**src/rtl/clk_div_pkg.sv**
```systemverilog
// Shared types and helpers for the programmable clock divider.
// Holds the run/idle state encoding and the divisor clamp rule.
package clk_div_pkg;

    typedef enum logic {
        IDLE = 1'b0,
        RUN  = 1'b1
    } divState_t;

    localparam int unsigned MIN_DIV = 2;

    // Ratios below two cannot form a high and a low phase, so they are raised to two.
    function automatic int unsigned clampDiv(input int unsigned divReq);
        return (divReq < MIN_DIV) ? MIN_DIV : divReq;
    endfunction

endpackage

```
**src/rtl/clk_div_prog.sv**
```systemverilog
// Runtime-programmable integer clock divider with a registered output clock and period tick.
// Ratio changes and stop requests only land on period boundaries, so clk_o never glitches.
module clk_div_prog
    import clk_div_pkg::*;
#(
    parameter int CNT_W       = 8,
    parameter int DEFAULT_DIV = 4
) (
    input  logic             clk,
    input  logic             rst_n,
    input  logic             en,
    input  logic [CNT_W-1:0] div_in,
    input  logic             div_load,
    output logic             clk_o,
    output logic             tick,
    output logic [CNT_W-1:0] div_o,
    output logic             running
);

    localparam logic [CNT_W-1:0] DEF_DIV = CNT_W'(DEFAULT_DIV);
    localparam logic [CNT_W-1:0] ONE     = CNT_W'(1);

    divState_t        r_state,   w_stateNxt;
    logic [CNT_W-1:0] r_cnt,     w_cntNxt;
    logic [CNT_W-1:0] r_divCur,  w_divCurNxt;
    logic [CNT_W-1:0] r_pend,    w_pendNxt;
    logic             r_pendVld, w_pendVldNxt;
    logic             r_clkO,    w_clkONxt;
    logic             r_tick,    w_tickNxt;
    logic             r_running, w_runningNxt;

    logic [CNT_W-1:0] w_divClamped;
    logic [CNT_W-1:0] w_high;
    logic [CNT_W-1:0] w_cntInc;
    logic             w_wrap;
    logic             w_start;

    assign w_divClamped = CNT_W'(clampDiv(32'(div_in)));
    // High time is ceil(N/2); split into halves so N = 2^CNT_W-1 cannot overflow.
    assign w_high   = (r_divCur >> 1) + {{(CNT_W-1){1'b0}}, r_divCur[0]};
    assign w_cntInc = r_cnt + ONE;
    assign w_wrap   = (r_cnt == (r_divCur - ONE));

    always_ff @(posedge clk or negedge rst_n) begin
        if (!rst_n) begin
            r_state   <= IDLE;
            r_cnt     <= '0;
            r_divCur  <= DEF_DIV;
            r_pend    <= DEF_DIV;
            r_pendVld <= 1'b0;
            r_clkO    <= 1'b0;
            r_tick    <= 1'b0;
            r_running <= 1'b0;
        end else begin
            r_state   <= w_stateNxt;
            r_cnt     <= w_cntNxt;
            r_divCur  <= w_divCurNxt;
            r_pend    <= w_pendNxt;
            r_pendVld <= w_pendVldNxt;
            r_clkO    <= w_clkONxt;
            r_tick    <= w_tickNxt;
            r_running <= w_runningNxt;
        end
    end

    always_comb begin
        w_stateNxt   = r_state;
        w_cntNxt     = r_cnt;
        w_divCurNxt  = r_divCur;
        w_pendNxt    = r_pend;
        w_pendVldNxt = r_pendVld;
        w_clkONxt    = r_clkO;
        w_tickNxt    = 1'b0;
        w_runningNxt = r_running;
        w_start      = 1'b0;

        case (r_state)
            RUN: begin
                if (w_wrap) begin
                    if (en) begin
                        w_start = 1'b1;
                    end else begin
                        w_stateNxt   = IDLE;
                        w_cntNxt     = '0;
                        w_clkONxt    = 1'b0;
                        w_runningNxt = 1'b0;
                    end
                end else begin
                    w_cntNxt  = w_cntInc;
                    w_clkONxt = (w_cntInc < w_high);
                end
            end
            default: begin
                w_cntNxt     = '0;
                w_clkONxt    = 1'b0;
                w_runningNxt = 1'b0;
                w_start      = en;
            end
        endcase

        // A load arriving on the start edge skips the pending slot and sizes this very period.
        if (w_start) begin
            w_stateNxt   = RUN;
            w_cntNxt     = '0;
            w_clkONxt    = 1'b1;
            w_tickNxt    = 1'b1;
            w_runningNxt = 1'b1;
            if (div_load) begin
                w_divCurNxt  = w_divClamped;
                w_pendVldNxt = 1'b0;
            end else if (r_pendVld) begin
                w_divCurNxt  = r_pend;
                w_pendVldNxt = 1'b0;
            end
        end else if (div_load) begin
            w_pendNxt    = w_divClamped;
            w_pendVldNxt = 1'b1;
        end
    end

    assign clk_o   = r_clkO;
    assign tick    = r_tick;
    assign running = r_running;
    assign div_o   = r_pendVld ? r_pend : r_divCur;

endmodule

```
**config.mk**
```make
export PLATFORM = ihp-sg13g2
export DESIGN_NAME = clk_div_prog
export DESIGN_NICKNAME = d
export VERILOG_FILES = /design/src/rtl/clk_div_pkg.sv /design/src/rtl/clk_div_prog.sv
export SDC_FILE = /design/constraint.sdc
export NUM_CORES = 1
export LEC_CHECK = 0
export BUFFER_PORTS_ARGS = -buffer_cell sg13g2_buf_4
export CAP_MARGIN = 5
export CORE_ASPECT_RATIO = 0.8
export CORE_UTILIZATION = 64
export CTS_CLUSTER_DIAMETER = 200
export DETAILED_ROUTE_END_ITERATION = 6
export PLACE_DENSITY_LB_ADDON = 0.2
export RECOVER_POWER = 100
export SETUP_SLACK_MARGIN = 0.02
export SLEW_MARGIN = 5
export SYNTH_ARGS = -nofsm -noshare
export SYNTH_HDL_FRONTEND = slang
export SYNTH_SLANG_ARGS = --single-unit
```
**constraint.sdc**
```tcl
create_clock -name clk -period 2.2 [get_ports clk]
set_input_delay 0.33 -clock clk [delete_from_list [all_inputs] [get_ports clk]]
set_output_delay 0.33 -clock clk [all_outputs]
set_load 0.02 [all_outputs]
```
==> flow_summary.json, run 1 <==
{
  "status": "finished clean",
  "cts_tree": "built",
  "clock_sinks": 29,
  "fp.dieW_um": 118,
  "dp.cells": 235,
  "layout_min_cycle_time_ns": 1.94,
  "cts-root-buf": "buf_4",
  "grt_pass1_wl_um": 10500,
  "track_usage": 0.0789,
  "critPathKind": "reg2reg",
  "min_delay_worst_endpoint": "r_state$_DFF_PN0_",
  "clkTransAtPathRegs_ns": 0.04,
  "synth-main-ff-cell": "dfrbpq_1",
  "insertion_delay_ns": 0.21,
  "fin_cells": 247,
  "dpl.hpwl_um": 5010,
  "reg2reg_depth": 8,
  "power_density_nw_per_um2": 588,
  "die_h_um": 101,
  "syn_to_final_growth_pct": 8.37,
  "regToRegSetupSlack_ns": 0.26,
  "core_sq_um": 5310,
  "drv_fanout": 0,
  "n_antenna_cell": 0,
  "ys_seq_area_frac": 0.404,
  "ys_types": 29,
  "io_buffers": 22,
  "finalHoldViolations": 0,
  "crit_path_end_kind": "register",
  "multi_input_area_sq_um": 1870,
  "dp_worst_setup_slack_ns": 0.319,
  "synth_top_area_frac": 0.404,
  "grt-ovfl-total": 0,
  "sw_frac_of_total": 0.326,
  "worstMarginPinSlew_ns": 0.380,
  "wl_per_cell_um": 25.7,
  "nets": 258,
  "rr_startpoint": "r_divCur[1]$_DFFE_PN0P_",
  "timing.max_cap.violations": 0,
  "num_vias": 1702,
  "crit_fanout": 8,
  "synth_warnings": 1,
  "fin_tns_setup_ns": 0,
  "nFillCells": 255,
  "dr.pass1.iters": 4,
  "grt_setup_unrepaired": "false",
  "drtIter0Drc": 119,
  "drive_above_1_share": 0.0810,
  "cts_buffer_depth": 2,
  "cts_htree_levels": 3,
  "min_from": "en",
  "grt_max_degree": 9,
  "ctsHoldBuffers": 0,
  "ys_ff_latch": 29,
  "post-route-drc-count": 0,
  "p_clk_frac": 0.126,
  "setup_ws_ns": 0.261,
  "netlist_top_cells_count": "30 x mux2_1, 29 x dfrbpq_1, 16 x o21ai_1, 15 x nor2_1",
  "worst_path_most_repeated_cell": "a221oi_1",
  "synth.area.top_cells": "dfrbpq_1 40%, mux2_1 15%, o21ai_1 4.1%, xnor2_1 3.7%, nor2_1 3.1%",
  "power_frac_seq": 0.488,
  "drt_wl_total_um": 6350,
  "postSynthAreaPerCell_sq_um": 16.5,
  "cts_resized": 0,
  "place_congestion": 0.537,
  "rows": 17,
  "crit_chain": "buf_1, nand3b_1, nor2_1, nand3_1, a221oi_1, nor3_1, a221oi_1, or3_1",
  "slew_headroom": 0.849,
  "cts_buffers": 9,
  "max_freq_mhz": 516,
  "combinationalPowerShare": 0.386,
  "synth_cells": 213,
  "fin_crit_sh": 0.881,
  "synth_nets": 225,
  "r2r_end": "clk_o$_DFF_PN0_",
  "taps": 0,
  "antenna_found_initial": 0,
  "internal_power_mw": 1.51,
  "slew_violations": 0,
  "crit_required_ns": 2.30,
  "io_pins": 23,
  "synth_area_sq_um": 3510,
  "setup_viol": 0,
  "arrival_ns": 2.03,
  "holdPathStages": 2,
  "antenna_left": 0,
  "worstSetupStartpointType": "register",
  "grt_pass1_vias": 1710,
  "worst_path_max_delay_cell": "nor2_1",
  "max_stage_delay_ns": 0.29,
  "p_switching_mw": 0.731,
  "synth_top_cell_by_area": "dfrbpq_1",
  "irDropWorstVdd_uv": 5670,
  "start_util": 0.662,
  "finalClockSkew_ns": 0.00391,
  "die_area_sq_um": 11900,
  "seqCellArea_sq_um": 1420,
  "synth_most_common_cell": "mux2_1",
  "p_leak_nw": 114,
  "cts_setup_buffers": 0,
  "hp-class": "in2reg",
  "vias_per_cell": 6.89
}
[metal layers]
| metal | part of all wire | wire [um] | track usage |
|---|---|---|---|
| Metal2 | 0.48 | 3020 | 0.193 |
| Metal3 | 0.43 | 2750 | 0.122 |
| Metal5 | 0.0058 | 37 | 0 |
| Metal4 | 0.084 | 536 | 0.00977 |
[cells by family after synthesis]
logic type      Yosys count  synth area share
compound gates           38             0.111
xor+xnor                 14            0.0579
buf+inv                  21            0.0604
flops                    29             0.404
mux                      30             0.155
simple gates             81             0.211
[worst max-delay path: cells and delay by family, from the launching register on]
kind                   cells  cell delay [ns]
and+or+nand+nor            5             1.02
AOI/OAI and AO/OA          2             0.35
DFF                        1             0.25
buffers and inverters      1             0.21
[sequential cells by signal, summed over array words and instances (netlist names)]
name       cells
r_cnt          8
r_divCur       8
r_pend         8
clk_o          1
r_pendVld      1
r_state        1
running        1
tick           1
[through the flow]
step	area [sq um]	power [mW]	util	hold slack, ns
3_3_place_gp	3760	1.95	0.708	0.310
4_1_cts	3900	2.28	0.736	0.281
6_report	3810	2.24	0.718	0.291
3_5_place_dp	3760	1.99	0.708	0.315
2_1_floorplan	3510	1.78	-	0.299
5_1_grt	3810	2.39	0.718	0.269
[cells in the final DEF (no fill, tap or decap)]
| master | n |
|---|---|
| nor3_1 | 7 |
| nand2_1 | 12 |
| dfrbpq_1 | 29 |
| nand4_1 | 4 |
| nand3b_1 | 3 |
| o21ai_1 | 16 |
| nor4_2 | 1 |
| a21oi_1 | 10 |
| a221oi_1 | 4 |
| or3_1 | 2 |
| nor2b_1 | 9 |
| inv_1 | 11 |
| nor4_1 | 3 |
| xor2_1 | 5 |
| a21o_1 | 5 |
| nor2_1 | 16 |
| buf_1 | 25 |
| nand2b_1 | 12 |
| xnor2_1 | 9 |
| nand3_1 | 4 |
| buf_4 | 19 |
| mux2_1 | 30 |
| and2_1 | 7 |
| a22oi_1 | 3 |
| and3_1 | 1 |
[worst max-delay path by stage]
stage / endpoint / start / cells after the start
2_1_floorplan: r_divCur[5]$_DFFE_PN0P_ / r_divCur[5]$_DFFE_PN0P_ / 8
3_3_place_gp: r_divCur[1]$_DFFE_PN0P_ / r_divCur[1]$_DFFE_PN0P_ / 9
3_5_place_dp: r_divCur[2]$_DFFE_PN1P_ / r_divCur[1]$_DFFE_PN0P_ / 8
4_1_cts: r_divCur[2]$_DFFE_PN1P_ / r_divCur[1]$_DFFE_PN0P_ / 8
5_1_grt: clk_o$_DFF_PN0_ / r_divCur[1]$_DFFE_PN0P_ / 8
6_report: clk_o$_DFF_PN0_ / r_divCur[1]$_DFFE_PN0P_ / 8
[layout make-up]
class                           instances  share of cell area
Timing Repair Buffer                   35              0.0858
Sequential cell                        29               0.373
Multi-Input combinational cell        163               0.491
Inverter                                8              0.0114
Clock buffer                            9              0.0343
Clock inverter                          3             0.00429
[power groups by stage]
stage          registers, mW  clock network, mW  logic [mW]
2_1_floorplan           1.05                  0       0.738
3_3_place_gp            1.09                  0       0.861
3_5_place_dp            1.10                  0       0.894
4_1_cts                 1.09              0.290       0.901
5_1_grt                 1.12              0.318       0.957
6_report                1.09              0.281       0.865
(Power assumes the default switching activity.)
==> inputs of run 2 (changes only) <==
- CTS_BUF_LIST: unset -> sg13g2_buf_16
- REMOVE_ABC_BUFFERS: unset -> 1
==> run 2 against run 1 <==
  * Critical path depth increased by 1
  * Core utilization increased by 5.5 points
  * Register-to-register slack improved by 0.07 ns
  * Total power increased by 24%
  * Combinational power increased by 3.7%
  * Hold slack improved by 0.012 ns
  * Critical path type unchanged
  * Highest routed layer unchanged
==> flow_summary.json, run 2 (synthesis gave the netlist of run 1 again) <==
{
  "status": "finished clean",
  "timing.max_cap.violations": 0,
  "clock_sinks": 29,
  "min_from": "r_cnt[0]$_DFF_PN0_",
  "reg2reg_depth": 9,
  "fin_tns_setup_ns": 0,
  "io_pins": 23,
  "setup_viol": 0,
  "drt_wl_total_um": 6460,
  "wl_per_cell_um": 26.1,
  "grt_pass1_wl_um": 10600,
  "worstSetupStartpointType": "register",
  "mostFrequentLayoutCells": "30 x mux2_1, 29 x dfrbpq_1, 25 x buf_1",
  "dpl.hpwl_um": 4750,
  "num_vias": 1652,
  "cts_tree": "built",
  "cts_resized": 0,
  "cts_setup_buffers": 0,
  "fp.dieW_um": 118,
  "worstMarginPinSlew_ns": 0.366,
  "cts-root-buf": "buf_16",
  "insertion_delay_ns": 0.16,
  "grt_pass1_vias": 1673,
  "max_stage_delay_ns": 0.23,
  "place_congestion": 0.516,
  "dr_wl_metal4_um": 343,
  "antenna_found_initial": 0,
  "holdPathStages": 1,
  "design_area_sq_um": 4100,
  "grt-ovfl-total": 0,
  "crit_required_ns": 2.24,
  "core_sq_um": 5310,
  "drv_fanout": 0,
  "hp-class": "reg2reg",
  "rr_startpoint": "r_divCur[2]$_DFFE_PN1P_",
  "critical_path_depth": 9,
  "dr.pass1.iters": 4,
  "reg.largest.list": "r_cnt: 8 flops, r_divCur: 8 flops, r_pend: 8 flops",
  "syn_to_final_growth_pct": 16.6,
  "power_density_nw_per_um2": 679,
  "arrival_ns": 1.91,
  "cts_buffers": 9,
  "finalClockSkew_ns": 0.00363,
  "max_freq_mhz": 535,
  "post-route-drc-count": 0,
  "crit_chain": "buf_2, nand2b_1, nor4_2, a22oi_1, a221oi_1, a21o_1, and2_1, buf_1, mux2_1",
  "fin_crit_sh": 0.850,
  "place_area_sq_um": 3770,
  "nets": 259,
  "irDropWorstVdd_uv": 5780,
  "antenna_left": 0,
  "crit_path_end_kind": "register",
  "cts_htree_levels": 3,
  "drtIter0Drc": 132,
  "final_common_cell": "mux2_1",
  "p_leak_nw": 107,
  "crit_family": "compound AO/OA/AOI/OAI gates",
  "grt_max_degree": 9,
  "ctsHoldBuffers": 0,
  "taps": 0,
  "worst_path_max_delay_cell": "a21o_1",
  "r2r_end": "r_divCur[6]$_DFFE_PN0P_",
  "die_h_um": 101,
  "vias_per_cell": 6.66,
  "clkTransAtPathRegs_ns": 0.02,
  "cts_buffer_depth": 2,
  "finalHoldViolations": 0,
  "crit_buf_inv": 2,
  "io_buffers": 22,
  "rows": 17,
  "start_util": 0.662,
  "slew_violations": 0,
  "hold_slack_ns": 0.303,
  "n_antenna_cell": 0,
  "dp.cells": 236,
  "layout_min_cycle_time_ns": 1.87,
  "slew_headroom": 0.854,
  "crit_fanout": 8,
  "die_area_sq_um": 11900,
  "drive_above_1_share": 0.0887,
  "regToRegSetupSlack_ns": 0.33,
  "grt_setup_unrepaired": "false",
  "min_delay_worst_endpoint": "r_cnt[0]$_DFF_PN0_",
  "track_usage": 0.0809,
  "critPathKind": "reg2reg",
  "dr_wl_metal3_um": 2760,
  "drt-metal2-wl_um": 3340,
  "fin_cells": 248
}
## run 2: changes by cell type in the layout (fill, tap and decap cells not counted), sizes merged
cell and change:
buf +1
## run 2: per-layer routing
layer   share of wire  global-route usage
Metal2           0.52               0.214
Metal3           0.43               0.117
Metal4          0.053             0.00430
Metal5         0.0019                   0
## run 2: final cells by class
class	count	area [sq um]
fillers	218	1210
flip-flops and latches	29	1420
clock inverters	3	16.3
repair buffers	36	336
inverters	8	43.5
multi-input cells	163	1870
clock buffers	9	408
## run 2: report_power, final
group,internal (mW),total [mW],switching (mW)
clock network,0.596,0.797,0.201
logic,0.413,0.897,0.484
registers,0.950,1.09,0.137
total,1.96,2.78,0.823
## run 2: how the worst max path moves through the flow
stage	start	end	slack (ns)
floorplan	r_divCur[2]$_DFFE_PN1P_	r_divCur[1]$_DFFE_PN0P_	0.65
global placement	r_divCur[1]$_DFFE_PN0P_	r_divCur[2]$_DFFE_PN1P_	0.49
detailed placement	r_divCur[2]$_DFFE_PN1P_	r_divCur[6]$_DFFE_PN0P_	0.35
CTS	r_divCur[2]$_DFFE_PN1P_	r_divCur[6]$_DFFE_PN0P_	0.34
global route	r_divCur[1]$_DFFE_PN0P_	r_divCur[3]$_DFFE_PN0P_	0.16
finish	r_divCur[2]$_DFFE_PN1P_	r_divCur[6]$_DFFE_PN0P_	0.33
## run 2: metrics by stage
step                 util  total power [mW]  setup slack, ns
finish              0.772              2.78            0.330
global placement    0.710              1.95            0.492
floorplan               -              1.70            0.652
CTS                 0.790              2.82            0.342
global route        0.772              2.93            0.165
detailed placement  0.710              2.00            0.352
==> inputs of run 3 (changes only) <==
- CORE_UTILIZATION: 64 -> 59
- clock period: 2.2 -> 1.96 ns (I/O delays scaled with it)
==> run 3 against run 2 <==
  * Sequential share of layout area about the same
  * Fmax is 2.5% higher
  * First-iteration DRC count shrank 22%
  * Sequential power grew 14%
  * Clock power is 11% higher
  * Critical path depth shrank 1
  * Count of clock-buffer cells in the layout did not move
  * Cell count shrank 0.81%
  * Design area is 0.13% lower
  * Setup slack got worse by 0.19 ns
  * Core utilization shrank 3.1 points
  * Wire length is 2.2% lower
  * Critical path type unchanged
==> flow_summary.json, run 3 (synthesis gave the netlist of run 1 again) <==
{
  "status": "finished clean",
  "min_from": "r_cnt[0]$_DFF_PN0_",
  "reg.largest.list": "r_cnt: 8 flops, r_divCur: 8 flops, r_pend: 8 flops",
  "crit_family": "simple AND/OR/NAND/NOR gates",
  "sw_frac_of_total": 0.290,
  "grt_pass1_wl_um": 10500,
  "cts_htree_levels": 3,
  "start_util": 0.636,
  "num_vias": 1622,
  "clkTransAtPathRegs_ns": 0.02,
  "power_frac_seq": 0.400,
  "finalHoldViolations": 0,
  "vias_per_cell": 6.59,
  "max_freq_mhz": 548,
  "dr.pass1.iters": 4,
  "dr_wl_metal4_um": 208,
  "antenna_found_initial": 0,
  "cts_tree": "built",
  "syn_to_final_growth_pct": 16.5,
  "place_area_sq_um": 3750,
  "slew_headroom": 0.837,
  "critPathKind": "reg2reg",
  "fin_crit_sh": 0.930,
  "p_leak_nw": 124,
  "taps": 0,
  "setup_viol": 0,
  "combinationalPowerShare": 0.313,
  "mostFrequentLayoutCells": "30 x mux2_1, 29 x dfrbpq_1, 21 x buf_1",
  "design_area_sq_um": 4090,
  "min_delay_worst_endpoint": "r_cnt[0]$_DFF_PN0_",
  "core_sq_um": 5520,
  "finalClockSkew_ns": 0.00206,
  "arrival_ns": 1.86,
  "io_buffers": 22,
  "regToRegSetupSlack_ns": 0.14,
  "timing.max_cap.violations": 0,
  "slew_violations": 0,
  "rows": 17,
  "crit_path_end_kind": "register",
  "n_antenna_cell": 0,
  "crit_required_ns": 1.99,
  "worst_path_max_delay_cell": "nor3_1",
  "drt_wl_total_um": 6330,
  "drive_above_1_share": 0.0976,
  "drv_fanout": 0,
  "insertion_delay_ns": 0.16,
  "cts-root-buf": "buf_16",
  "fin_util": 0.741,
  "holdPathStages": 1,
  "clock_sinks": 29,
  "cts_setup_buffers": 0,
  "crit_chain": "buf_1, nand3_1, nor3_1, and2_1, a21oi_1, o21ai_1, and2_1, or3_1",
  "irDropWorstVdd_uv": 9770,
  "drt-metal2-wl_um": 3510,
  "power_density_nw_per_um2": 757,
  "worstSetupStartpointType": "register",
  "grt-ovfl-total": 0,
  "fp.dieW_um": 121,
  "worstMarginPinSlew_ns": 0.409,
  "grt_setup_unrepaired": "false",
  "grt_max_degree": 9,
  "post-route-drc-count": 0,
  "cts_buffers": 9,
  "final_common_cell": "mux2_1",
  "internal_power_mw": 2.20,
  "reg2reg_depth": 8,
  "r2r_end": "clk_o$_DFF_PN0_",
  "die_area_sq_um": 12600,
  "hp-class": "reg2reg",
  "io_pins": 23,
  "track_usage": 0.0754,
  "rr_startpoint": "r_cnt[1]$_DFF_PN0_",
  "crit_fanout": 7,
  "grt_pass1_vias": 1655,
  "p_total_mw": 3.10,
  "antenna_left": 0,
  "dr_wl_metal3_um": 2610,
  "layout_min_cycle_time_ns": 1.82,
  "dpl.hpwl_um": 4780,
  "place_congestion": 0.473,
  "worst_path_most_repeated_cell": "and2_1",
  "p_switching_mw": 0.899,
  "max_stage_delay_ns": 0.40,
  "p_clk_frac": 0.287,
  "ctsHoldBuffers": 0,
  "crit_buf_inv": 1,
  "die_h_um": 104,
  "nets": 257,
  "fin_tns_setup_ns": 0,
  "cts_buffer_depth": 2,
  "wl_per_cell_um": 25.7,
  "drtIter0Drc": 103
}
-- run 3: cell count changes in the layout (fill, tap and decap cells not counted), sizes merged --
cell | before | now
buf | 45 | 43
-- run 3: metrics by stage --
stage,setup WS (ns),hold WS [ns],cells
floorplan,0.412,0.299,200
global placement,0.269,0.293,234
detailed placement,0.148,0.302,234
CTS,0.117,0.306,246
global route,0.0330,0.320,246
finish,0.137,0.304,246
-- run 3: worst reg2reg max path: stages (launching register included) --
cell	delay, ns
dfrbpq_1	0.24
buf_1	0.15
nand3_1	0.23
nor3_1	0.41
and2_1	0.23
a21oi_1	0.09
o21ai_1	0.15
and2_1	0.12
or3_1	0.08
-- run 3: how the worst max path moves through the flow --
| stage | start | endpoint | slack (ns) | cells after the start |
|---|---|---|---|---|
| 2_1_floorplan | r_divCur[2]$_DFFE_PN1P_ | r_divCur[1]$_DFFE_PN0P_ | 0.41 | 7 |
| 3_3_place_gp | r_divCur[2]$_DFFE_PN1P_ | r_divCur[0]$_DFFE_PN0P_ | 0.27 | 9 |
| 3_5_place_dp | r_divCur[3]$_DFFE_PN0P_ | r_divCur[0]$_DFFE_PN0P_ | 0.15 | 8 |
| 4_1_cts | r_divCur[5]$_DFFE_PN0P_ | r_divCur[0]$_DFFE_PN0P_ | 0.12 | 8 |
| 5_1_grt | r_cnt[1]$_DFF_PN0_ | clk_o$_DFF_PN0_ | 0.03 | 8 |
| 6_report | r_cnt[1]$_DFF_PN0_ | clk_o$_DFF_PN0_ | 0.14 | 8 |
-- run 3: timing repair --
| item | CTS | global route |
|---|---|---|
| endpoints found under the setup margin | 0 | 6 |
| gates resized for setup | 0 | 1 |
| hold endpoints to repair | 0 | 0 |
-- run 3: routing by layer --
metal	up-vias	GRT usage	share of wire
Metal5	-	0	0
Metal1	829	-	-
Metal2	747	0.202	0.55
Metal4	0	0.000735	0.033
Metal3	46	0.109	0.41
-- run 3: final cells by class --
cell class	instances	area, sq um
multi-input combinational	163	1870
fill	233	1430
sequential	29	1420
clock buffer	9	408
timing repair buffer	34	330
inverter	8	43.5
clock inverter	3	16.3
-- run 3: power groups by stage --
stage	sequential (mW)	combinational, mW	clock (mW)
finish	1.24	0.971	0.888
global placement	1.23	0.961	0
detailed placement	1.24	0.994	0
global route	1.26	1.08	0.924
floorplan	1.23	0.680	0
CTS	1.24	1.01	0.899
